This design was run with a modified .lib file in place of the original IHP SG13G2 PDK's. Gate delays, capacitances and power were changed (see the excerpt below), so these are not the results of the original IHP SG13G2. The PDK's .lef, .gds and wire RC files are unchanged.

==> config.mk <==
export PLATFORM = ihp-sg13g2
export DESIGN_NAME = output_display_flat
export DESIGN_NICKNAME = d
export VERILOG_FILES = /design/src/rtl/output_display_if.sv /design/src/rtl/output_display.sv /design/src/flat_wrapper.sv
export SDC_FILE = /design/constraint.sdc
export NUM_CORES = 1
export LEC_CHECK = 0
export ABC_AREA = 1
export BUFFER_PORTS_ARGS = -buffer_cell sg13g2_buf_2
export CAP_MARGIN = 20
export CORE_MARGIN = 20
export CORE_UTILIZATION = 45
export CTS_CLUSTER_SIZE = 7
export DETAILED_ROUTE_END_ITERATION = 7
export LIB_FILES = /design/modified/sg13g2_stdcell_typ_1p20V_25C.lib
export PLACE_DENSITY = 0.72
export SKIP_LAST_GASP = 1
export SYNTH_ARGS = -nofsm -noshare
export SYNTH_HDL_FRONTEND = slang
export SYNTH_SLANG_ARGS = --single-unit
==> constraint.sdc <==
create_clock -name clk -period 1.6 [get_ports clk]
set_clock_uncertainty 0.2 [all_clocks]
set_input_delay 0.08 -clock clk [delete_from_list [all_inputs] [get_ports clk]]
set_output_delay 0.08 -clock clk [all_outputs]
set_load 0.01 [all_outputs]
==> src/rtl/output_display_if.sv <==
// output_display_if -- bus between the CPU output register and the display block.
//   data        : byte presented by the CPU
//   load        : output-register-in strobe, samples data/signed_mode
//   signed_mode : interpret data as two's complement
//   value       : last captured byte
//   busy        : binary-to-BCD conversion in progress
//   seg         : active-high segments, seg[0]=a .. seg[6]=g
//   digit_en    : one-hot digit select (3 sign, 2 hundreds, 1 tens, 0 ones)
interface output_display_if;
   logic [7:0] data;
   logic       load;
   logic       signed_mode;
   logic [7:0] value;
   logic       busy;
   logic [6:0] seg;
   logic [3:0] digit_en;

   modport master (
      output data, load, signed_mode,
      input  value, busy, seg, digit_en
   );

   modport slave (
      input  data, load, signed_mode,
      output value, busy, seg, digit_en
   );
endinterface

==> src/rtl/output_display.sv <==
// output_display -- captures a CPU output byte, converts it to decimal with a
// serial double-dabble engine and multiplexes it onto a 4-digit 7-segment
// display (sign, hundreds, tens, ones).
// Ports:
//   clk : clock, all state changes on its rising edge
//   rst : asynchronous active-low reset
//   bus : output_display_if.slave (data/load/signed_mode in;
//         value/busy/seg/digit_en out)
// Parameter:
//   SCAN_DIV : clk cycles per digit scan slot (1..65535)
module output_display #(
   parameter int unsigned SCAN_DIV = 1024
) (
   input  logic           clk,
   input  logic           rst,
   output_display_if.slave bus
);

   typedef enum logic {IDLE, CONVERT} state_t;

   state_t      state_q, state_d;
   logic [7:0]  value_q, value_d;
   logic        neg_q, neg_d;
   logic [7:0]  mag_q, mag_d;
   logic [11:0] bcd_q, bcd_d;
   logic [3:0]  cnt_q, cnt_d;
   logic        busy_q, busy_d;
   logic [3:0]  disp_h_q, disp_h_d;
   logic [3:0]  disp_t_q, disp_t_d;
   logic [3:0]  disp_o_q, disp_o_d;
   logic        disp_neg_q, disp_neg_d;
   logic [15:0] scan_q, scan_d;
   logic [1:0]  idx_q, idx_d;
   logic [3:0]  digit_en_q;
   logic [6:0]  seg_q, seg_d;
   logic [7:0]  neg_mag;
   logic        data_neg;

   // One double-dabble step: add 3 to every BCD nibble >= 5, then shift the
   // magnitude MSB into the BCD register.
   function automatic logic [19:0] dd_step(input logic [11:0] bcd,
                                           input logic [7:0]  mag);
      logic [11:0] adj;
      adj = bcd;
      for (int i = 0; i < 3; i++) begin
         if (adj[i*4 +: 4] >= 4'd5)
            adj[i*4 +: 4] = adj[i*4 +: 4] + 4'd3;
      end
      return {adj[10:0], mag[7], mag[6:0], 1'b0};
   endfunction

   function automatic logic [6:0] glyph(input logic [3:0] d);
      case (d)
         4'd0:    glyph = 7'h3F;
         4'd1:    glyph = 7'h06;
         4'd2:    glyph = 7'h5B;
         4'd3:    glyph = 7'h4F;
         4'd4:    glyph = 7'h66;
         4'd5:    glyph = 7'h6D;
         4'd6:    glyph = 7'h7D;
         4'd7:    glyph = 7'h07;
         4'd8:    glyph = 7'h7F;
         4'd9:    glyph = 7'h6F;
         default: glyph = 7'h00;
      endcase
   endfunction

   // Glyph for one digit position, including sign and leading-zero blanking.
   function automatic logic [6:0] digit_seg(input logic [1:0] idx,
                                            input logic [3:0] h,
                                            input logic [3:0] t,
                                            input logic [3:0] o,
                                            input logic       neg);
      case (idx)
         2'd3:    digit_seg = neg ? 7'h40 : 7'h00;
         2'd2:    digit_seg = (h == 4'd0) ? 7'h00 : glyph(h);
         2'd1:    digit_seg = (h == 4'd0 && t == 4'd0) ? 7'h00 : glyph(t);
         default: digit_seg = glyph(o);
      endcase
   endfunction

   // Two's-complement negate in 8 bits; 8'h80 maps to 128 which still fits.
   assign neg_mag  = ~bus.data + 8'd1;
   assign data_neg = bus.signed_mode & bus.data[7];

   always_comb begin
      state_d    = state_q;
      value_d    = value_q;
      neg_d      = neg_q;
      mag_d      = mag_q;
      bcd_d      = bcd_q;
      cnt_d      = cnt_q;
      busy_d     = busy_q;
      disp_h_d   = disp_h_q;
      disp_t_d   = disp_t_q;
      disp_o_d   = disp_o_q;
      disp_neg_d = disp_neg_q;
      scan_d     = scan_q;
      idx_d      = idx_q;

      // A load always wins, restarting any conversion in flight.
      if (bus.load) begin
         value_d = bus.data;
         neg_d   = data_neg;
         mag_d   = data_neg ? neg_mag : bus.data;
         bcd_d   = '0;
         cnt_d   = '0;
         busy_d  = 1'b1;
         state_d = CONVERT;
      end else begin
         case (state_q)
            CONVERT: begin
               if (cnt_q != 4'd8) begin
                  {bcd_d, mag_d} = dd_step(bcd_q, mag_q);
                  cnt_d          = cnt_q + 4'd1;
               end else begin
                  // Display registers only change here, so partial
                  // results are never visible.
                  disp_h_d   = bcd_q[11:8];
                  disp_t_d   = bcd_q[7:4];
                  disp_o_d   = bcd_q[3:0];
                  disp_neg_d = neg_q;
                  busy_d     = 1'b0;
                  state_d    = IDLE;
               end
            end
            default: state_d = IDLE;
         endcase
      end

      if (scan_q == 16'(SCAN_DIV - 1)) begin
         scan_d = '0;
         idx_d  = idx_q + 2'd1;
      end else begin
         scan_d = scan_q + 16'd1;
      end

      // Built from next-state values so seg and digit_en move together.
      seg_d = digit_seg(idx_d, disp_h_d, disp_t_d, disp_o_d, disp_neg_d);
   end

   always_ff @(posedge clk or negedge rst) begin
      if (!rst) begin
         state_q    <= IDLE;
         value_q    <= '0;
         neg_q      <= 1'b0;
         mag_q      <= '0;
         bcd_q      <= '0;
         cnt_q      <= '0;
         busy_q     <= 1'b0;
         disp_h_q   <= '0;
         disp_t_q   <= '0;
         disp_o_q   <= '0;
         disp_neg_q <= 1'b0;
         scan_q     <= '0;
         idx_q      <= '0;
         digit_en_q <= 4'b0001;
         seg_q      <= 7'h3F;
      end else begin
         state_q    <= state_d;
         value_q    <= value_d;
         neg_q      <= neg_d;
         mag_q      <= mag_d;
         bcd_q      <= bcd_d;
         cnt_q      <= cnt_d;
         busy_q     <= busy_d;
         disp_h_q   <= disp_h_d;
         disp_t_q   <= disp_t_d;
         disp_o_q   <= disp_o_d;
         disp_neg_q <= disp_neg_d;
         scan_q     <= scan_d;
         idx_q      <= idx_d;
         digit_en_q <= 4'b0001 << idx_d;
         seg_q      <= seg_d;
      end
   end

   assign bus.value    = value_q;
   assign bus.busy     = busy_q;
   assign bus.seg      = seg_q;
   assign bus.digit_en = digit_en_q;

endmodule

==> src/flat_wrapper.sv <==
// flat-port wrapper written by rule: the top's interface ports become plain ports
module output_display_flat 
#(
   parameter int unsigned SCAN_DIV = 1024
)
  (clk, rst, bus_data, bus_load, bus_signed_mode, bus_value, bus_busy, bus_seg, bus_digit_en);
  output_display_if bus_i ();
  input  logic clk;
  input  logic rst;
  input wire logic [$bits(bus_i.data)-1:0] bus_data;
  input wire logic [$bits(bus_i.load)-1:0] bus_load;
  input wire logic [$bits(bus_i.signed_mode)-1:0] bus_signed_mode;
  output wire logic [$bits(bus_i.value)-1:0] bus_value;
  output wire logic [$bits(bus_i.busy)-1:0] bus_busy;
  output wire logic [$bits(bus_i.seg)-1:0] bus_seg;
  output wire logic [$bits(bus_i.digit_en)-1:0] bus_digit_en;
  assign bus_i.data = bus_data;
  assign bus_i.load = bus_load;
  assign bus_i.signed_mode = bus_signed_mode;
  assign bus_value = bus_i.value;
  assign bus_busy = bus_i.busy;
  assign bus_seg = bus_i.seg;
  assign bus_digit_en = bus_i.digit_en;
  output_display #(.SCAN_DIV(SCAN_DIV)) u_core (.clk(clk), .rst(rst), .bus(bus_i));
endmodule
==> ihp-sg13g2_excerpts/config.mk <==
# From ihp-sg13g2/config.mk (excerpt)
# A value set with ?= is a default, which the design's own settings replace.
export DONT_USE_CELLS += \
sg13g2_lgcp_1 \
sg13g2_sighold \
sg13g2_slgcp_1 \
sg13g2_dfrbp_2
export IO_PLACER_V ?= Metal2
export IO_PLACER_H ?= Metal3
export MIN_ROUTING_LAYER    ?= Metal2
export MAX_ROUTING_LAYER    ?= Metal5
==> ihp-sg13g2_excerpts/tech.lef <==
# From ihp-sg13g2/lef/sg13g2_tech.lef (excerpt)
LAYER Metal2
  TYPE ROUTING ;
  DIRECTION VERTICAL ;
  PITCH 0.48 ;
  WIDTH 0.20 ;
END Metal2
LAYER Metal3
  TYPE ROUTING ;
  DIRECTION HORIZONTAL ;
  PITCH 0.42 ;
  WIDTH 0.20 ;
END Metal3
LAYER Metal4
  TYPE ROUTING ;
  DIRECTION VERTICAL ;
  PITCH 0.48 ;
  WIDTH 0.20 ;
END Metal4
LAYER Metal5
  TYPE ROUTING ;
  DIRECTION HORIZONTAL ;
  PITCH 0.42 ;
  WIDTH 0.20 ;
END Metal5
# From ihp-sg13g2/lef/sg13g2_stdcell.lef (excerpt)
SITE CoreSite
  CLASS CORE ;
  SIZE 0.48 BY 3.78 ;
END CoreSite
==> ihp-sg13g2_excerpts/setRC.tcl <==
# From ihp-sg13g2/setRC.tcl (excerpt)
# Resistance in kohm and capacitance in pF, per um of wire. Final timing uses extracted values instead.
set_layer_rc -layer Metal2 -resistance 2.53519E-03 -capacitance 1.69121E-04
set_layer_rc -layer Metal3 -resistance 1.54329E-03 -capacitance 1.82832E-04
set_layer_rc -layer Metal4 -resistance 6.31424E-04 -capacitance 1.66454E-04
set_layer_rc -layer Metal5 -resistance 6.84051E-04 -capacitance 8.57431E-05
set_wire_rc -signal -resistance 2.07259E-03 -capacitance 1.73072E-04
set_wire_rc -clock -resistance 2.48603E-03 -capacitance 1.44812E-04
==> ihp-sg13g2_excerpts/modified/cells.lib <==
/* modified .lib: these are not the original PDK's values */
/* An excerpt, not the whole library; the values are the modified ones that the flow read. Cells:
   for some kinds of gate, the type with the most total area after synthesis (run 1). Some cells of
   the worst setup path after layout (run 1) are included. Some of that path's arcs have their delay
   table, with only the index points near the path's slews and loads. The other tables are samples,
   cut to their first index points. Everything else is left out. */
/* /design/modified/sg13g2_stdcell_typ_1p20V_25C.lib (modified) */
library (sg13g2_stdcell_typ_1p20V_25C) {
  delay_model : table_lookup;
  capacitive_load_unit (1,pf);
  leakage_power_unit : "1pW";
  time_unit : "1ns";
  voltage_unit : "1V";
  nom_voltage : 1.2;
  power_lut_template (POWER_7x7ds1) {
    variable_1 : input_transition_time;
    variable_2 : total_output_net_capacitance;
  }
  lu_table_template (TIMING_DELAY_7x7ds1) {
    variable_1 : input_net_transition;
    variable_2 : total_output_net_capacitance;
  }
  power_lut_template (passive_POWER_7x1ds1) {
    variable_1 : input_transition_time;
  }
  cell (sg13g2_a21o_1) {
    area : 12.7008;
    cell_leakage_power : 229.529;
    pin (X) {
      direction : "output";
      function : "((A1*A2)+B1)";
      timing () {
        related_pin : "A1";
        timing_sense : positive_unate;
        timing_type : combinational;
        cell_rise (TIMING_DELAY_7x7ds1) {
          index_1 ("0.0186, 0.0966, 0.174");
          index_2 ("0.001, 0.0234, 0.039");
          values ( \
            "0.0605765, 0.113595, 0.146605", \
            "0.0874822, 0.140594, 0.173588", \
            "0.10655, 0.160504, 0.193524" \
          );
        }
      }
    }
    pin (A1) {
      direction : "input";
      capacitance : 0.00230994;
      rise_capacitance : 0.00230348;
      fall_capacitance : 0.00231641;
    }
    pin (A2) {
      direction : "input";
      capacitance : 0.00238624;
      rise_capacitance : 0.00242368;
      fall_capacitance : 0.00234879;
    }
    pin (B1) {
      direction : "input";
      capacitance : 0.00223689;
      rise_capacitance : 0.00229157;
      fall_capacitance : 0.00218221;
    }
  }
  cell (sg13g2_and3_1) {
    area : 12.7008;
    cell_leakage_power : 126.129;
    pin (X) {
      direction : "output";
      function : "(A*B*C)";
      timing () {
        related_pin : "A";
        timing_sense : positive_unate;
        timing_type : combinational;
        cell_rise (TIMING_DELAY_7x7ds1) {
          index_1 ("0.0186, 0.0966");
          index_2 ("0.001, 0.0234");
          values ( \
            "0.0674253, 0.124131", \
            "0.091275, 0.148363" \
          );
        }
      }
    }
    pin (A) {
      direction : "input";
      capacitance : 0.00197786;
      rise_capacitance : 0.00197231;
      fall_capacitance : 0.00198341;
    }
    pin (B) {
      direction : "input";
      capacitance : 0.00196124;
      rise_capacitance : 0.00199409;
      fall_capacitance : 0.00192839;
    }
    pin (C) {
      direction : "input";
      capacitance : 0.00196753;
      rise_capacitance : 0.00200976;
      fall_capacitance : 0.00192531;
    }
  }
  cell (sg13g2_buf_1) {
    area : 7.2576;
    cell_leakage_power : 103.698;
    pin (X) {
      direction : "output";
      function : "A";
      timing () {
        related_pin : "A";
        timing_sense : positive_unate;
        timing_type : combinational;
        cell_fall (TIMING_DELAY_7x7ds1) {
          index_1 ("0.0186, 0.0966, 0.174");
          index_2 ("0.001, 0.0234, 0.039");
          values ( \
            "0.0353079, 0.072287, 0.0956586", \
            "0.0572725, 0.0952311, 0.118647", \
            "0.0706321, 0.109521, 0.13301" \
          );
        }
      }
    }
    pin (A) {
      direction : "input";
      capacitance : 0.00217285;
      rise_capacitance : 0.00220102;
      fall_capacitance : 0.00214469;
    }
  }
  cell (sg13g2_dfrbpq_1) {
    area : 48.9888;
    cell_leakage_power : 745.353;
    pin (Q) {
      direction : "output";
      function : "IQ";
      timing () {
        related_pin : "CLK";
        timing_sense : non_unate;
        timing_type : rising_edge;
        cell_rise (TIMING_DELAY_7x7ds1) {
          index_1 ("0.0186, 0.0966, 0.174");
          index_2 ("0.001, 0.0234, 0.039");
          values ( \
            "0.128176, 0.181676, 0.217195", \
            "0.158984, 0.212956, 0.24857", \
            "0.180033, 0.233905, 0.26951" \
          );
        }
      }
    }
    pin (CLK) {
      direction : "input";
      capacitance : 0.00299125;
      rise_capacitance : 0.0032069;
      fall_capacitance : 0.00273967;
      internal_power () {
        rise_power (passive_POWER_7x1ds1) {
          index_1 ("0.0186, 0.0966, 0.174");
          values ( \
            "0.0154655, 0.0149247, 0.0149617" \
          );
        }
      }
    }
    pin (D) {
      direction : "input";
      capacitance : 0.00153319;
      rise_capacitance : 0.00152229;
      fall_capacitance : 0.0015441;
    }
    pin (RESET_B) {
      direction : "input";
      capacitance : 0.00549359;
      rise_capacitance : 0.00550432;
      fall_capacitance : 0.00548465;
    }
    ff (IQ,IQN) {
      clear : "RESET_B'";
      clocked_on : "CLK";
      next_state : "D";
    }
  }
  cell (sg13g2_inv_1) {
    area : 5.4432;
    cell_leakage_power : 82.5342;
    pin (Y) {
      direction : "output";
      function : "!(A)";
      timing () {
        related_pin : "A";
        timing_sense : negative_unate;
        timing_type : combinational;
        cell_fall (TIMING_DELAY_7x7ds1) {
          index_1 ("0.0966, 0.174");
          index_2 ("0.001, 0.0234");
          values ( \
            "0.0253979, 0.075424", \
            "0.0322604, 0.0972128" \
          );
        }
      }
    }
    pin (A) {
      direction : "input";
      capacitance : 0.0028101;
      rise_capacitance : 0.00286082;
      fall_capacitance : 0.0027594;
    }
  }
  cell (sg13g2_mux2_1) {
    area : 18.144;
    cell_leakage_power : 192.144;
    pin (X) {
      direction : "output";
      function : "(!S*A0)+(S*A1)";
      timing () {
        related_pin : "A0";
        timing_sense : positive_unate;
        timing_type : combinational;
        cell_rise (TIMING_DELAY_7x7ds1) {
          index_1 ("0.0186, 0.0966, 0.174");
          index_2 ("0.001, 0.0234");
          values ( \
            "0.0606548, 0.114873", \
            "0.08792, 0.142394", \
            "0.106474, 0.161633" \
          );
        }
      }
    }
    pin (A0) {
      direction : "input";
      capacitance : 0.00230786;
      rise_capacitance : 0.0023431;
      fall_capacitance : 0.00227261;
    }
    pin (A1) {
      direction : "input";
      capacitance : 0.00239423;
      rise_capacitance : 0.00242933;
      fall_capacitance : 0.00235913;
    }
    pin (S) {
      direction : "input";
      capacitance : 0.00419176;
      rise_capacitance : 0.00423017;
      fall_capacitance : 0.00415334;
    }
  }
  cell (sg13g2_nand2_1) {
    area : 7.2576;
    cell_leakage_power : 112.119;
    pin (Y) {
      direction : "output";
      function : "!(A*B)";
      internal_power () {
        related_pin : "B";
        rise_power (POWER_7x7ds1) {
          index_1 ("0.0186, 0.0966");
          index_2 ("0.001, 0.0234, 0.039");
          values ( \
            "0.00195651, 0.00210449, 0.00207974", \
            "0.0018035, 0.00196796, 0.00197317" \
          );
        }
      }
    }
    pin (A) {
      direction : "input";
      capacitance : 0.0024819;
      rise_capacitance : 0.00251777;
      fall_capacitance : 0.00244603;
    }
    pin (B) {
      direction : "input";
      capacitance : 0.00256118;
      rise_capacitance : 0.00266259;
      fall_capacitance : 0.00245977;
    }
  }
  cell (sg13g2_nand4_1) {
    area : 10.8864;
    pin (Y) {
      direction : "output";
      function : "!(A*B*C*D)";
      timing () {
        related_pin : "D";
        timing_sense : negative_unate;
        timing_type : combinational;
        cell_fall (TIMING_DELAY_7x7ds1) {
          index_1 ("0.0186, 0.0966");
          index_2 ("0.0234, 0.039");
          values ( \
            "0.156534, 0.230063", \
            "0.173991, 0.247737" \
          );
        }
      }
    }
    pin (A) {
      direction : "input";
      capacitance : 0.00246909;
      rise_capacitance : 0.00249612;
      fall_capacitance : 0.00244204;
    }
    pin (B) {
      direction : "input";
      capacitance : 0.00258889;
      rise_capacitance : 0.002672;
      fall_capacitance : 0.00250577;
    }
    pin (C) {
      direction : "input";
      capacitance : 0.002605;
      rise_capacitance : 0.00269904;
      fall_capacitance : 0.00251096;
    }
    pin (D) {
      direction : "input";
      capacitance : 0.00257943;
      rise_capacitance : 0.00268429;
      fall_capacitance : 0.00247458;
    }
  }
  cell (sg13g2_nor2_1) {
    area : 7.2576;
    cell_leakage_power : 87.8989;
    pin (Y) {
      direction : "output";
      function : "!(A+B)";
      timing () {
        related_pin : "A";
        timing_sense : negative_unate;
        timing_type : combinational;
        cell_fall (TIMING_DELAY_7x7ds1) {
          index_1 ("0.0186, 0.0966");
          index_2 ("0.001, 0.0234");
          values ( \
            "0.0191117, 0.0582612", \
            "0.0390919, 0.0936677" \
          );
        }
      }
    }
    pin (A) {
      direction : "input";
      capacitance : 0.00282783;
      rise_capacitance : 0.00280133;
      fall_capacitance : 0.00285434;
    }
    pin (B) {
      direction : "input";
      capacitance : 0.00271473;
      rise_capacitance : 0.00278328;
      fall_capacitance : 0.00264617;
    }
  }
  cell (sg13g2_o21ai_1) {
    area : 9.072;
    cell_leakage_power : 105.111;
    pin (Y) {
      direction : "output";
      function : "!((A1+A2)*B1)";
      timing () {
        related_pin : "A2";
        timing_sense : negative_unate;
        timing_type : combinational;
        cell_rise (TIMING_DELAY_7x7ds1) {
          index_1 ("0.0186, 0.0966");
          index_2 ("0.001, 0.0234");
          values ( \
            "0.0456174, 0.168764", \
            "0.06856, 0.196554" \
          );
        }
      }
      internal_power () {
        related_pin : "B1";
        rise_power (POWER_7x7ds1) {
          index_1 ("0.0186, 0.0966, 0.174");
          index_2 ("0.001, 0.0234");
          values ( \
            "0.00162257, 0.00211461", \
            "0.00147563, 0.00188848", \
            "0.00161769, 0.00174989" \
          );
        }
      }
    }
    pin (A1) {
      direction : "input";
      capacitance : 0.00262981;
      rise_capacitance : 0.00270206;
      fall_capacitance : 0.00255756;
    }
    pin (A2) {
      direction : "input";
      capacitance : 0.00260567;
      rise_capacitance : 0.00275148;
      fall_capacitance : 0.00245985;
    }
    pin (B1) {
      direction : "input";
      capacitance : 0.00250351;
      rise_capacitance : 0.0025737;
      fall_capacitance : 0.00243332;
    }
  }
  cell (sg13g2_xnor2_1) {
    area : 14.5152;
    cell_leakage_power : 253.197;
    pin (Y) {
      direction : "output";
      function : "!(A^B)";
      timing () {
        related_pin : "A";
        timing_sense : non_unate;
        timing_type : combinational;
        cell_rise (TIMING_DELAY_7x7ds1) {
          index_1 ("0.0186, 0.0966");
          index_2 ("0.001, 0.0234");
          values ( \
            "0.0446048, 0.15286", \
            "0.067189, 0.179238" \
          );
        }
      }
    }
    pin (A) {
      direction : "input";
      capacitance : 0.00562179;
      rise_capacitance : 0.00565498;
      fall_capacitance : 0.0055886;
    }
    pin (B) {
      direction : "input";
      capacitance : 0.00508831;
      rise_capacitance : 0.00510961;
      fall_capacitance : 0.00506701;
    }
  }
}
Results with the modified .lib:
The excerpt's cells in the synthesized netlist (run 1)
{"cell": "dfrbpq_1", "count": 77, "area_um2": 3772.1}
{"cell": "nand2_1", "count": 99, "area_um2": 718.5}
{"cell": "o21ai_1", "count": 56, "area_um2": 508.0}
{"cell": "inv_1", "count": 82, "area_um2": 446.3}
{"cell": "xnor2_1", "count": 16, "area_um2": 232.2}
{"cell": "nand4_1", "count": 20, "area_um2": 217.7}
{"cell": "nor2_1", "count": 24, "area_um2": 174.2}
{"cell": "a21o_1", "count": 11, "area_um2": 139.7}
{"cell": "buf_1", "count": 9, "area_um2": 65.3}
{"cell": "mux2_1", "count": 2, "area_um2": 36.3}
{"cell": "and3_1", "count": 2, "area_um2": 25.4}
{"cell": "types not in the excerpt (15)", "count": 72, "area_um2": 696.7}
{"cell": "total", "count": 470, "area_um2": 7032.6}

Cell delays on the worst setup path of the routed design (run 1)
With extracted wires. A load is pins plus wire; the timer also models wire resistance, so a delay can differ from the table's value at that load.
{"block": "layout_path_start", "path_type": "in2reg", "port_arrival_ns": 0.0800}
{"cell": "dlygate4sd3_1", "pins": "A to X", "edges": "fall to fall", "wire_delay_in_ns": 0.0000, "in_slew_ns": 0.0000, "output_load_pF": 0.0044, "cell_delay_ns": 0.2415, "out_arrival_ns": 0.3216}
{"cell": "buf_2", "pins": "A to X", "edges": "fall to fall", "wire_delay_in_ns": 0.0001, "in_slew_ns": 0.0273, "output_load_pF": 0.0311, "cell_delay_ns": 0.0703, "out_arrival_ns": 0.3919}
{"cell": "nor2_1", "pins": "A to Y", "edges": "fall to rise", "wire_delay_in_ns": 0.0008, "in_slew_ns": 0.0401, "output_load_pF": 0.0168, "cell_delay_ns": 0.1080, "out_arrival_ns": 0.5006}
{"cell": "nand2_2", "pins": "B to Y", "edges": "rise to fall", "wire_delay_in_ns": 0.0001, "in_slew_ns": 0.1156, "output_load_pF": 0.0211, "cell_delay_ns": 0.0671, "out_arrival_ns": 0.5678}
{"cell": "buf_1", "pins": "A to X", "edges": "fall to fall", "wire_delay_in_ns": 0.0004, "in_slew_ns": 0.0486, "output_load_pF": 0.0208, "cell_delay_ns": 0.0767, "out_arrival_ns": 0.6449}
{"cell": "buf_1", "pins": "A to X", "edges": "fall to fall", "wire_delay_in_ns": 0.0001, "in_slew_ns": 0.0488, "output_load_pF": 0.0310, "cell_delay_ns": 0.0924, "out_arrival_ns": 0.7374}
{"cell": "o21ai_1", "pins": "A2 to Y", "edges": "fall to rise", "wire_delay_in_ns": 0.0000, "in_slew_ns": 0.0682, "output_load_pF": 0.0109, "cell_delay_ns": 0.1162, "out_arrival_ns": 0.8536}
{"cell": "inv_1", "pins": "A to Y", "edges": "rise to fall", "wire_delay_in_ns": 0.0002, "in_slew_ns": 0.1107, "output_load_pF": 0.0128, "cell_delay_ns": 0.0544, "out_arrival_ns": 0.9083}
{"cell": "nand2_2", "pins": "A to Y", "edges": "fall to rise", "wire_delay_in_ns": 0.0001, "in_slew_ns": 0.0403, "output_load_pF": 0.0136, "cell_delay_ns": 0.0273, "out_arrival_ns": 0.9357}
{"cell": "nor2_1", "pins": "B to Y", "edges": "rise to fall", "wire_delay_in_ns": 0.0001, "in_slew_ns": 0.0254, "output_load_pF": 0.0037, "cell_delay_ns": 0.0231, "out_arrival_ns": 0.9589}
{"cell": "nand2_1", "pins": "A to Y", "edges": "fall to rise", "wire_delay_in_ns": 0.0000, "in_slew_ns": 0.0174, "output_load_pF": 0.0032, "cell_delay_ns": 0.0172, "out_arrival_ns": 0.9761}
{"cell": "nand4_1", "pins": "D to Y", "edges": "rise to fall", "wire_delay_in_ns": 0.0000, "in_slew_ns": 0.0160, "output_load_pF": 0.0250, "cell_delay_ns": 0.1631, "out_arrival_ns": 1.1392}
{"cell": "nor3_1", "pins": "C to Y", "edges": "fall to rise", "wire_delay_in_ns": 0.0005, "in_slew_ns": 0.1776, "output_load_pF": 0.0054, "cell_delay_ns": 0.1061, "out_arrival_ns": 1.2459}
{"cell": "nor2_1", "pins": "A to Y", "edges": "rise to fall", "wire_delay_in_ns": 0.0001, "in_slew_ns": 0.0949, "output_load_pF": 0.0038, "cell_delay_ns": 0.0454, "out_arrival_ns": 1.2914}
{"block": "layout_capture", "t_arrival_ns": 1.2914, "required_time_ns": 1.5106, "path_slack_ns": 0.2192}

Results with the modified .lib:
==> reports/results.ini, run 1 <==
[logic_synthesis]
synth_seq_area_share_pct=53.6
synth_comb_area_leader=simple AND/OR/NAND/NOR gates
synth_compound_area_share_pct=10.3
synthCells=470
ys_types=26
synth_xor_area_share_pct=3.92
yosys_register_bits=77
syn-mean-instance-area_um2=15.0
synth_top_flop_cell=dfrbpq_1
yosys.area_share.simple_pct=24.0
synth_mux_area_share_pct=0.516
syn_area_um2=7030
synth_nets=482
ys_warn_count=1

[finish]
layout-drive-gt1-share_pct=10.0
multi_input_area_um2=2730
areaGrowthSynthToFinish_pct=16.5
register_area_um2=3770
n_antenna_cell=0
mostFrequentLayoutCell=nand2_1
fillers=827
mostFrequentLayoutCells=99 x nand2_1, 85 x inv_1, 77 x dfrbpq_1
finalNetCount=569

[floorplanning]
die_w_um=165
boundaryPins=32
rows=32
nWellTaps=0
core_um2=15100
fp.dieH_um=165
initial_core_util_pct=46.6
dieArea_um2=27200

[detailed_routing]
route.vias.total=3331
viasPerCell=5.97
dr.pass1.iters=4
final_antenna_net_count=0
routedWlPerCell_um=21.5
wirelength_um=12000
dr.first_iter.drc_count=164
drc=0

[power]
p_leak_nw=655
clockPowerShare_pct=27.4
p_sw_mw=0.639
combPwrFrac_pct=4.8
p_seq_share_pct=67.8
sw_frac_of_total_pct=11.6
p_per_area_nw_per_um2=674
p_int_mw=4.88
vdd_drop_max_mv=9.78
power.total_mw=5.52

[sta]
tightest_slew_ns=0.237
finalSetupTns_ns=0
drv_slew=0
drv_fanout=1
setup_viol=0
rsz0062_at_grt=no
min_period_ns=1.38
whs_ns=0.0163
fmax_mhz=724
hold_violations=0
fin_crit_sh_pct=86.3
relSlewSlack_pct=90.6

[global_routing]
antenna_found_initial=0
grt_pass1_vias=3338
gr-total-overflow=0
grt.total_usage_pct=6.43
grt_pass1_wl_um=20100
grt_max_degree=17

[setup_path]
start_kind=primary input
path_class=in2reg
worstPathArrival_ns=1.29
end_kind=register
path_max_fanout=8
required_ns=1.51

[clocking]
clockRootBuffer=buf_4
ctsHoldBuffers=23
clock_path_buffers=2
numCtsBuffers=17
clk_latency_ns=0.21
cts_resized=0
clk_pin_slew_worst_paths_ns=0.02
numClockSinks=77
cts_tree=done
htreeDepth=4
postCtsSetupBuffers=0

[hold_path]
min_path_type=reg2reg

[placement]
gp_congestion=0.465
hpwlAfterDp_um=8880
io_buffers=31

[flow_run]
drv_cap=0

[run_status]
status=finished with violations
violations=max-fanout violations

-- cell usage after synthesis, drive strengths merged, types with 9 or more instances --
cell,number,area [um2]
nor2b,9,85.3
o21ai,56,508
buf,10,79.8
dfrbpq,77,3770
inv,83,454
nand4,20,218
a21o,11,140
nand2,101,740
nand2b,11,105
xnor2,16,232
nor2,25,185
nand3,27,245
-- final cells by class --
type	count	area share [%]
multi-input cells	300	33.3
inverters	83	5.53
flip-flops and latches	77	46.0
repair buffers	78	10.2
clock buffers	17	4.78
clock inverters	3	0.199
-- state kept, by name, summed over array words and instances, names as in the netlist, 7 cells and up --
name	cells
u_core.bus.value	8
u_core.mag_q	8
u_core.bus.seg	7
u_core.bcd_q	12
u_core.scan_q	16
-- logic make-up (layout without fill, tap and decap cells) --
logic type      count (synthesis)  after routing
compound gates                 75             75
xor+xnor                       19             19
buf+inv                        93            181
flops                          77             77
mux                             2              2
simple gates                  204            204
-- routing by layer --
layer   track usage, %  vias up  wire length, um
Metal1               -     1745                -
Metal4          0.0338        0              443
Metal2            17.4     1506             6710
Metal5               0        -                0
Metal3            9.22       80             4830
-- path summary, 6_finish.rpt --
path | from | to | slack [ns] | depth (start not counted)
setup reg to reg | u_core.cnt_q[0] | u_core.bus.seg[4] | 0.23 | 13
hold / removal | u_core.scan_q[0] | u_core.scan_q[0] | 0.02 | 1
setup / recovery | bus_load | u_core.bus.seg[4] | 0.22 | 14
min in group asynchronous | rst | u_core.disp_o_q[3] | 0.07 | 2
hold reg to reg | u_core.scan_q[0] | u_core.scan_q[0] | 0.02 | 1
max in group asynchronous | rst | u_core.bus.digit_en[1] | 0.68 | 5
-- critical path: stages --
cell           delay (ns)
dlygate4sd3_1        0.24
buf_2                0.07
nor2_1               0.11
nand2_2              0.07
buf_1                0.08
buf_1                0.09
o21ai_1              0.12
inv_1                0.05
nand2_2              0.03
nor2_1               0.02
nand2_1              0.02
nand4_1              0.16
nor3_1               0.11
nor2_1               0.05
-- power by group through the flow --
stage	logic, mW	registers (mW)	clock network [mW]
2_1_floorplan	0.105	3.77	0
3_3_place_gp	0.201	3.77	0
3_5_place_dp	0.205	3.77	0
4_1_cts	0.263	3.75	1.54
5_1_grt	0.294	3.75	1.61
6_report	0.263	3.75	1.51
-- per-stage QoR --
stage          std cells  cell area (um2)  worst slack, ns  utilization (%)
2_1_floorplan        470             7030            0.453                -
3_3_place_gp         515             7410            0.342             49.1
3_5_place_dp         515             7410            0.265             49.1
4_1_cts              558             8200            0.234             54.3
5_1_grt              558             8200            0.123             54.3
6_report             558             8200            0.219             54.3
(Power assumes the default switching activity.)
==> inputs of run 2 (changes only) <==
- HOLD_SLACK_MARGIN: not set -> 0.1
- RECOVER_POWER: not set -> 50
Results with the modified .lib:
==> run 2 against run 1 <==
Net effect:
- fmax decreased by 10%
- critical path depth fell by 4
- clock power about the same
- routed wire length is 28% higher
- worst setup slack lost 0.15 ns
- die area is the same
- cell count up 18%
- the run still ends with max-fanout violations unresolved
- design area grew 18%
- global-route usage increased by 1.4 points
==> reports/results.ini, run 2 (synthesis gave the netlist of run 1 again) <==
[run_status]
status=finished with violations  ; unchanged
violations=max-fanout violations  ; unchanged

[power]
vdd_drop_max_mv=12.6  ; was 9.78 mV
p_sw_mw=0.683  ; was 0.639 mW
p_int_mw=4.97  ; was 4.88 mW
p_leak_nw=562  ; was 655 nW
clockPowerShare_pct=27.2  ; was 27.4%
p_seq_share_pct=66.2  ; was 67.8%
sw_frac_of_total_pct=12.1  ; was 11.6%
p_per_area_nw_per_um2=585  ; was 674 nW/um2
combPwrFrac_pct=6.6  ; was 4.8%
power.total_mw=5.66  ; was 5.52 mW

[setup_path]
ff2ff_setup_slack_ns=0.06  ; was 0.23 ns
path_class=reg2reg  ; was in2reg
reg2reg_to=u_core.scan_q[11]  ; was u_core.bus.seg[4]
cp_slowest_stage_delay_ns=0.28  ; was 0.24 ns
path_max_fanout=4  ; was 8
crit_buf_inv=3  ; was 5
crit_family=buffers and inverters  ; was simple AND/OR/NAND/NOR gates
required_ns=1.51  ; about the same
worstPathArrival_ns=1.44  ; was 1.29 ns
rr_worst_depth=10  ; was 13
cp_cell_sequence=dlygate4sd3_1 > nand3_1 > inv_1 > nand3_1 > nor2b_2 > nand4_1 > nor2b_2 > nand2_2 > xnor2_1 > dlygate4sd3_1  ; was dlygate4sd3_1 > buf_2 > nor2_1 > nand2_2 > buf_1 > buf_1 > o21ai_1 > inv_1 > nand2_2 > nor2_1 > nand2_1 > nand4_1 > nor3_1 > nor2_1
end_kind=register  ; unchanged
cpMaxStageDelayCell=dlygate4sd3_1  ; unchanged
timing.rr.start=u_core.scan_q[0]  ; was u_core.cnt_q[0]
start_kind=register  ; was primary input

[hold_path]
whs_path_depth=3  ; was 1
min_from=u_core.scan_q[10]  ; was u_core.scan_q[0]
min_path_type=reg2reg  ; unchanged
worstHoldEndpoint=u_core.scan_q[12]  ; was u_core.scan_q[0]

[clocking]
numCtsBuffers=17  ; unchanged
clk_latency_ns=0.20  ; was 0.21 ns
clk_pin_slew_worst_paths_ns=0.02  ; about the same
htreeDepth=4  ; unchanged
clockRootBuffer=buf_4  ; unchanged
numClockSinks=77  ; unchanged
clock_path_buffers=2  ; unchanged
cts_tree=done  ; unchanged

[finish]
multi_input_area_um2=2740  ; was 2730 um2
areaGrowthSynthToFinish_pct=37.5  ; was 16.5%
final_core_util_pct=64.1  ; was 54.3%
register_area_um2=3770  ; unchanged
fin_cells=657  ; was 558
layout-drive-gt1-share_pct=7.00  ; was 10.0%
largest_reg_flops=16  ; unchanged
n_antenna_cell=0  ; unchanged
mostFrequentLayoutCells=107 x dlygate4sd3_1, 98 x nand2_1, 85 x inv_1  ; was 99 x nand2_1, 85 x inv_1, 77 x dfrbpq_1
fillers=709  ; was 827
finalNetCount=668  ; was 569
mostFrequentLayoutCell=dlygate4sd3_1  ; was nand2_1
reg_top3=u_core.scan_q (16), u_core.bcd_q (12)  ; unchanged
regMostFlops=u_core.scan_q  ; unchanged

[floorplanning]
rows=32  ; unchanged
initial_core_util_pct=46.6  ; unchanged
die_w_um=165  ; unchanged
fp.dieH_um=165  ; unchanged
core_um2=15100  ; unchanged
dieArea_um2=27200  ; unchanged
nWellTaps=0  ; unchanged
boundaryPins=32  ; unchanged

[detailed_routing]
final_antenna_net_count=0  ; unchanged
wirelength_um=15300  ; was 12,000 um
wl_metal2_um=8460  ; was 6710 um
viasPerCell=6.01  ; was 5.97
route.top_layer_used=Metal5  ; was Metal4
drc=0  ; unchanged
routedWlPerCell_um=23.3  ; was 21.5 um
route.vias.total=3949  ; was 3,331
dr.first_iter.drc_count=259  ; was 164
dr.pass1.iters=4  ; unchanged
wl_metal3_um=5650  ; was 4830 um
metal4_length_um=1130  ; was 443 um

[flow_run]
drv_cap=0  ; unchanged

[sta]
drv_slew=0  ; unchanged
finalSetupTns_ns=0  ; unchanged
fin_crit_sh_pct=96.0  ; was 86.3%
min_period_ns=1.54  ; was 1.38 ns
relSlewSlack_pct=92.5  ; was 90.6%
fmax_mhz=651  ; was 724 MHz
tightest_slew_ns=0.188  ; was 0.237 ns
setup_viol=0  ; unchanged
hold_violations=0  ; unchanged
drv_fanout=1  ; unchanged

[placement]
io_buffers=31  ; unchanged
dp.cells=515  ; unchanged
hpwlAfterDp_um=8880  ; unchanged
gp_congestion=0.465  ; unchanged

[global_routing]
antenna_found_initial=0  ; unchanged
grt.total_usage_pct=7.88  ; was 6.43%
gr-total-overflow=0  ; unchanged
grt_pass1_wl_um=24400  ; was 20,100 um
grt_pass1_vias=3819  ; was 3,338
grt_max_degree=17  ; unchanged

run 2: cell count changes in the layout (fill, tap and decap cells not counted), moves of 3 or more:
cell / previous run / this run
nor2b_1: 8 / 5
nor2b_2: 1 / 4
buf_1: 22 / 51
dlygate4sd3_1: 23 / 107
buf_2: 33 / 18
run 2: worst max-delay path by stage:
stage | end | cells past startpoint | from | slack [ns]
2_1_floorplan | u_core.scan_q[14] | 11 | u_core.scan_q[0] | 0.45
3_3_place_gp | u_core.bus.seg[4] | 10 | u_core.scan_q[0] | 0.34
3_5_place_dp | u_core.bus.seg[4] | 13 | u_core.cnt_q[0] | 0.27
4_1_cts | u_core.scan_q[11] | 10 | u_core.scan_q[0] | 0.003
5_1_grt | u_core.bus.seg[1] | 16 | u_core.cnt_q[1] | -0.02
6_report | u_core.scan_q[11] | 10 | u_core.scan_q[0] | 0.06
run 2: timing repair:
item                                    4_1_cts  5_1_grt
endpoints found under the hold margin        95        0
hold buffers                                107        0
setup buffers                                 0       15
endpoints found under the setup margin        0       17
resized for setup                             0        9
run 2: worst reg2reg max path, delay by kind of cell (launching register included):
kind          cells  stage delay (ns)
buf+inv           3             0.56
flops             1             0.14
xor+xnor          1             0.07
simple gates      6             0.49
run 2: area by class of cell:
type	count	area share, %
Clock inverter	3	0.169
Multi-Input combinational cell	300	28.3
Clock buffer	17	4.05
Timing Repair Buffer	177	23.7
Inverter	83	4.69
Sequential cell	77	39.0
run 2: routing by layer:
| metal | global-route usage, % | vias to the layer above |
|---|---|---|
| Metal3 | 10.3 | 165 |
| Metal2 | 22.0 | 1833 |
| Metal4 | 0.692 | 8 |
| Metal5 | 0 | - |
| Metal1 | - | 1943 |
run 2: power groups by stage:
stage,sequential (mW),combinational (mW),clock (mW)
after global routing,3.75,0.404,1.63
after CTS,3.74,0.366,1.54
final,3.75,0.373,1.54
after detailed placement,3.77,0.205,0
after floorplan,3.77,0.105,0
after global placement,3.77,0.201,0
run 2: stage by stage:
stage | hold WS [ns] | worst slack [ns] | area, um2
2_1_floorplan | -0.0462 | 0.453 | 7030
3_3_place_gp | 0.00635 | 0.342 | 7410
3_5_place_dp | 0.0130 | 0.265 | 7410
4_1_cts | 0.100 | 0.00341 | 9570
5_1_grt | 0.108 | -0.0180 | 9670
6_report | 0.0839 | 0.0643 | 9670
==> inputs of run 3 (changes only) <==
- PLACE_DENSITY: 0.72 -> not set
- PLACE_DENSITY_LB_ADDON: not set -> 0.1
Results with the modified .lib:
==> run 3 against run 2 <==
Net effect:
- the run still ends with max-fanout violations unresolved
- critical path depth did not move
- sequential cell count unchanged
- die area is the same
- total power decreased by 0.30%
- clock power about the same
- highest routed layer is now Metal4
- global-route usage down 0.75 points
- via count fell by 9.4%
- count of clock-buffer cells in the layout is the same
- fmax is 1.8% higher
- design area fell by 1.5%
- hold slack better by 0.010 ns
==> reports/results.ini, run 3 (synthesis gave the netlist of run 1 again) <==
[setup_path]
start_kind=register  ; unchanged
required_ns=1.51  ; about the same
path_max_fanout=4  ; unchanged
path_class=reg2reg  ; unchanged
end_kind=register  ; unchanged
worstPathArrival_ns=1.42  ; was 1.44 ns

[placement]
dpl_cell_area_um2=7410  ; about the same
dp.cells=515  ; unchanged
io_buffers=31  ; unchanged
hpwlAfterDp_um=9030  ; was 8880 um
place_ws_ns=0.220  ; was 0.265 ns
gp_congestion=0.461  ; was 0.465

[sta]
setup_slack_ns=0.0915  ; was 0.0643 ns
hold_violations=0  ; unchanged
tightest_slew_ns=0.200  ; was 0.188 ns
setup_viol=0  ; unchanged
fmax_mhz=663  ; was 651 MHz
drv_slew=0  ; unchanged
min_period_ns=1.51  ; was 1.54 ns
fin_crit_sh_pct=94.3  ; was 96.0%
relSlewSlack_pct=92.0  ; was 92.5%
drv_fanout=1  ; unchanged

[power]
vdd_drop_max_mv=9.48  ; was 12.6 mV
p_per_area_nw_per_um2=592  ; was 585 nW/um2
p_leak_nw=553  ; was 562 nW

[finish]
largest_reg_flops=16  ; unchanged
reg_top3=u_core.scan_q (16), u_core.bcd_q (12)  ; unchanged
regMostFlops=u_core.scan_q  ; unchanged
stdcell_area_um2=9530  ; was 9670 um2
layout-drive-gt1-share_pct=6.48  ; was 7.00%
finalNetCount=659  ; was 668
final_core_util_pct=63.1  ; was 64.1%
areaGrowthSynthToFinish_pct=35.4  ; was 37.5%
mostFrequentLayoutCells=98 x nand2_1, 98 x dlygate4sd3_1, 85 x inv_1  ; was 107 x dlygate4sd3_1, 98 x nand2_1, 85 x inv_1
fin_cells=648  ; was 657
fillers=784  ; was 709
n_antenna_cell=0  ; unchanged

[detailed_routing]
viasPerCell=5.52  ; was 6.01
wl_metal2_um=7550  ; was 8460 um
dr.pass1.iters=4  ; unchanged
dr.first_iter.drc_count=245  ; was 259
wl_metal3_um=5600  ; was 5650 um
route.vias.total=3579  ; was 3,949
drc=0  ; unchanged
final_antenna_net_count=0  ; unchanged
wirelength_um=13700  ; was 15,300 um
routedWlPerCell_um=21.2  ; was 23.3 um
metal4_length_um=571  ; was 1130 um

[run_status]
status=finished with violations  ; unchanged
violations=max-fanout violations  ; unchanged

[global_routing]
gr-total-overflow=0  ; unchanged
grt_max_degree=17  ; unchanged
grt.total_usage_pct=7.12  ; was 7.88%
grt_pass1_wl_um=22100  ; was 24,400 um
grt_pass1_vias=3635  ; was 3,819
antenna_found_initial=0  ; unchanged

[clocking]
htreeDepth=4  ; unchanged
clk_latency_ns=0.21  ; was 0.20 ns
cts_tree=done  ; unchanged
numCtsBuffers=17  ; unchanged
clk_pin_slew_worst_paths_ns=0.02  ; about the same
clockRootBuffer=buf_4  ; unchanged
clock_path_buffers=2  ; unchanged
numClockSinks=77  ; unchanged

[floorplanning]
dieArea_um2=27200  ; unchanged
fp.dieH_um=165  ; unchanged
nWellTaps=0  ; unchanged
core_um2=15100  ; unchanged
rows=32  ; unchanged
initial_core_util_pct=46.6  ; unchanged
die_w_um=165  ; unchanged
boundaryPins=32  ; unchanged

[flow_run]
drv_cap=0  ; unchanged

[hold_path]
min_path_type=reg2reg  ; unchanged

-- run 3: cell count changes in the layout (fill, tap and decap cells not counted) --
cell and change:
buf_1 +4, buf_2 -5, buf_4 +1, dlygate4sd3_1 -9, nor2b_1 +1, nor2b_2 -1, nor3_1 -1, nor3_2 +1
-- run 3: cell type report --
cell class | instances | area [um2] | area share [%]
Timing Repair Buffer | 168 | 2150 | 22.5
Clock buffer | 17 | 392 | 4.11
Inverter | 83 | 454 | 4.76
Sequential cell | 77 | 3770 | 39.6
Multi-Input combinational cell | 300 | 2750 | 28.8
Clock inverter | 3 | 16.3 | 0.171
-- run 3: final timing paths --
| check | slack (ns) | cells past startpoint | from | end |
|---|---|---|---|---|
| max in group asynchronous | 0.68 | 4 | rst | u_core.bus.digit_en[1] |
| min in group asynchronous | 0.17 | 2 | rst | u_core.bus.busy |
| worst min register to register | 0.09 | 2 | u_core.scan_q[11] | u_core.scan_q[12] |
| worst min-delay path | 0.09 | 2 | u_core.scan_q[11] | u_core.scan_q[12] |
| worst max register to register | 0.09 | 10 | u_core.scan_q[0] | u_core.scan_q[11] |
| worst max-delay path | 0.09 | 10 | u_core.scan_q[0] | u_core.scan_q[11] |
-- run 3: metal layers --
| metal | vias up | GRT usage (%) | part of all wire, % |
|---|---|---|---|
| Metal5 | - | 0 | 0 |
| Metal4 | 0 | 0 | 4.2 |
| Metal3 | 92 | 10.7 | 41 |
| Metal2 | 1571 | 18.7 | 55 |
| Metal1 | 1916 | - | - |
-- run 3: report_power, final --
part	internal, mW	switching [mW]
clock network	1.02	0.521
logic	0.218	0.138
registers	3.73	0.0143
-- run 3: timing repair --
action | 4_1_cts | 5_1_grt
setup endpoints to repair | 0 | 11
hold buffers | 98 | 0
setup buffers | 0 | 15
endpoints found under the hold margin | 94 | 0
resized for setup | 0 | 4
-- run 3: worst max-delay path: stages, from the launching register on --
cell,delay [ns]
dfrbpq_1,0.13
dlygate4sd3_1,0.27
nand3_1,0.09
inv_1,0.03
nand3_1,0.06
nor2b_2,0.06
nand4_1,0.10
nor2b_2,0.07
nand2_1,0.07
xnor2_1,0.08
dlygate4sd3_1,0.25
-- run 3: through the flow --
| step | setup TNS, ns | hold WS (ns) | power (mW) |
|---|---|---|---|
| 2_1_floorplan | 0 | -0.0462 | 3.88 |
| 3_3_place_gp | 0 | 0.00616 | 3.97 |
| 3_5_place_dp | 0 | 0.00949 | 3.98 |
| 4_1_cts | 0 | 0.100 | 5.65 |
| 5_1_grt | -0.00118 | 0.113 | 5.76 |
| 6_report | 0 | 0.0940 | 5.64 |
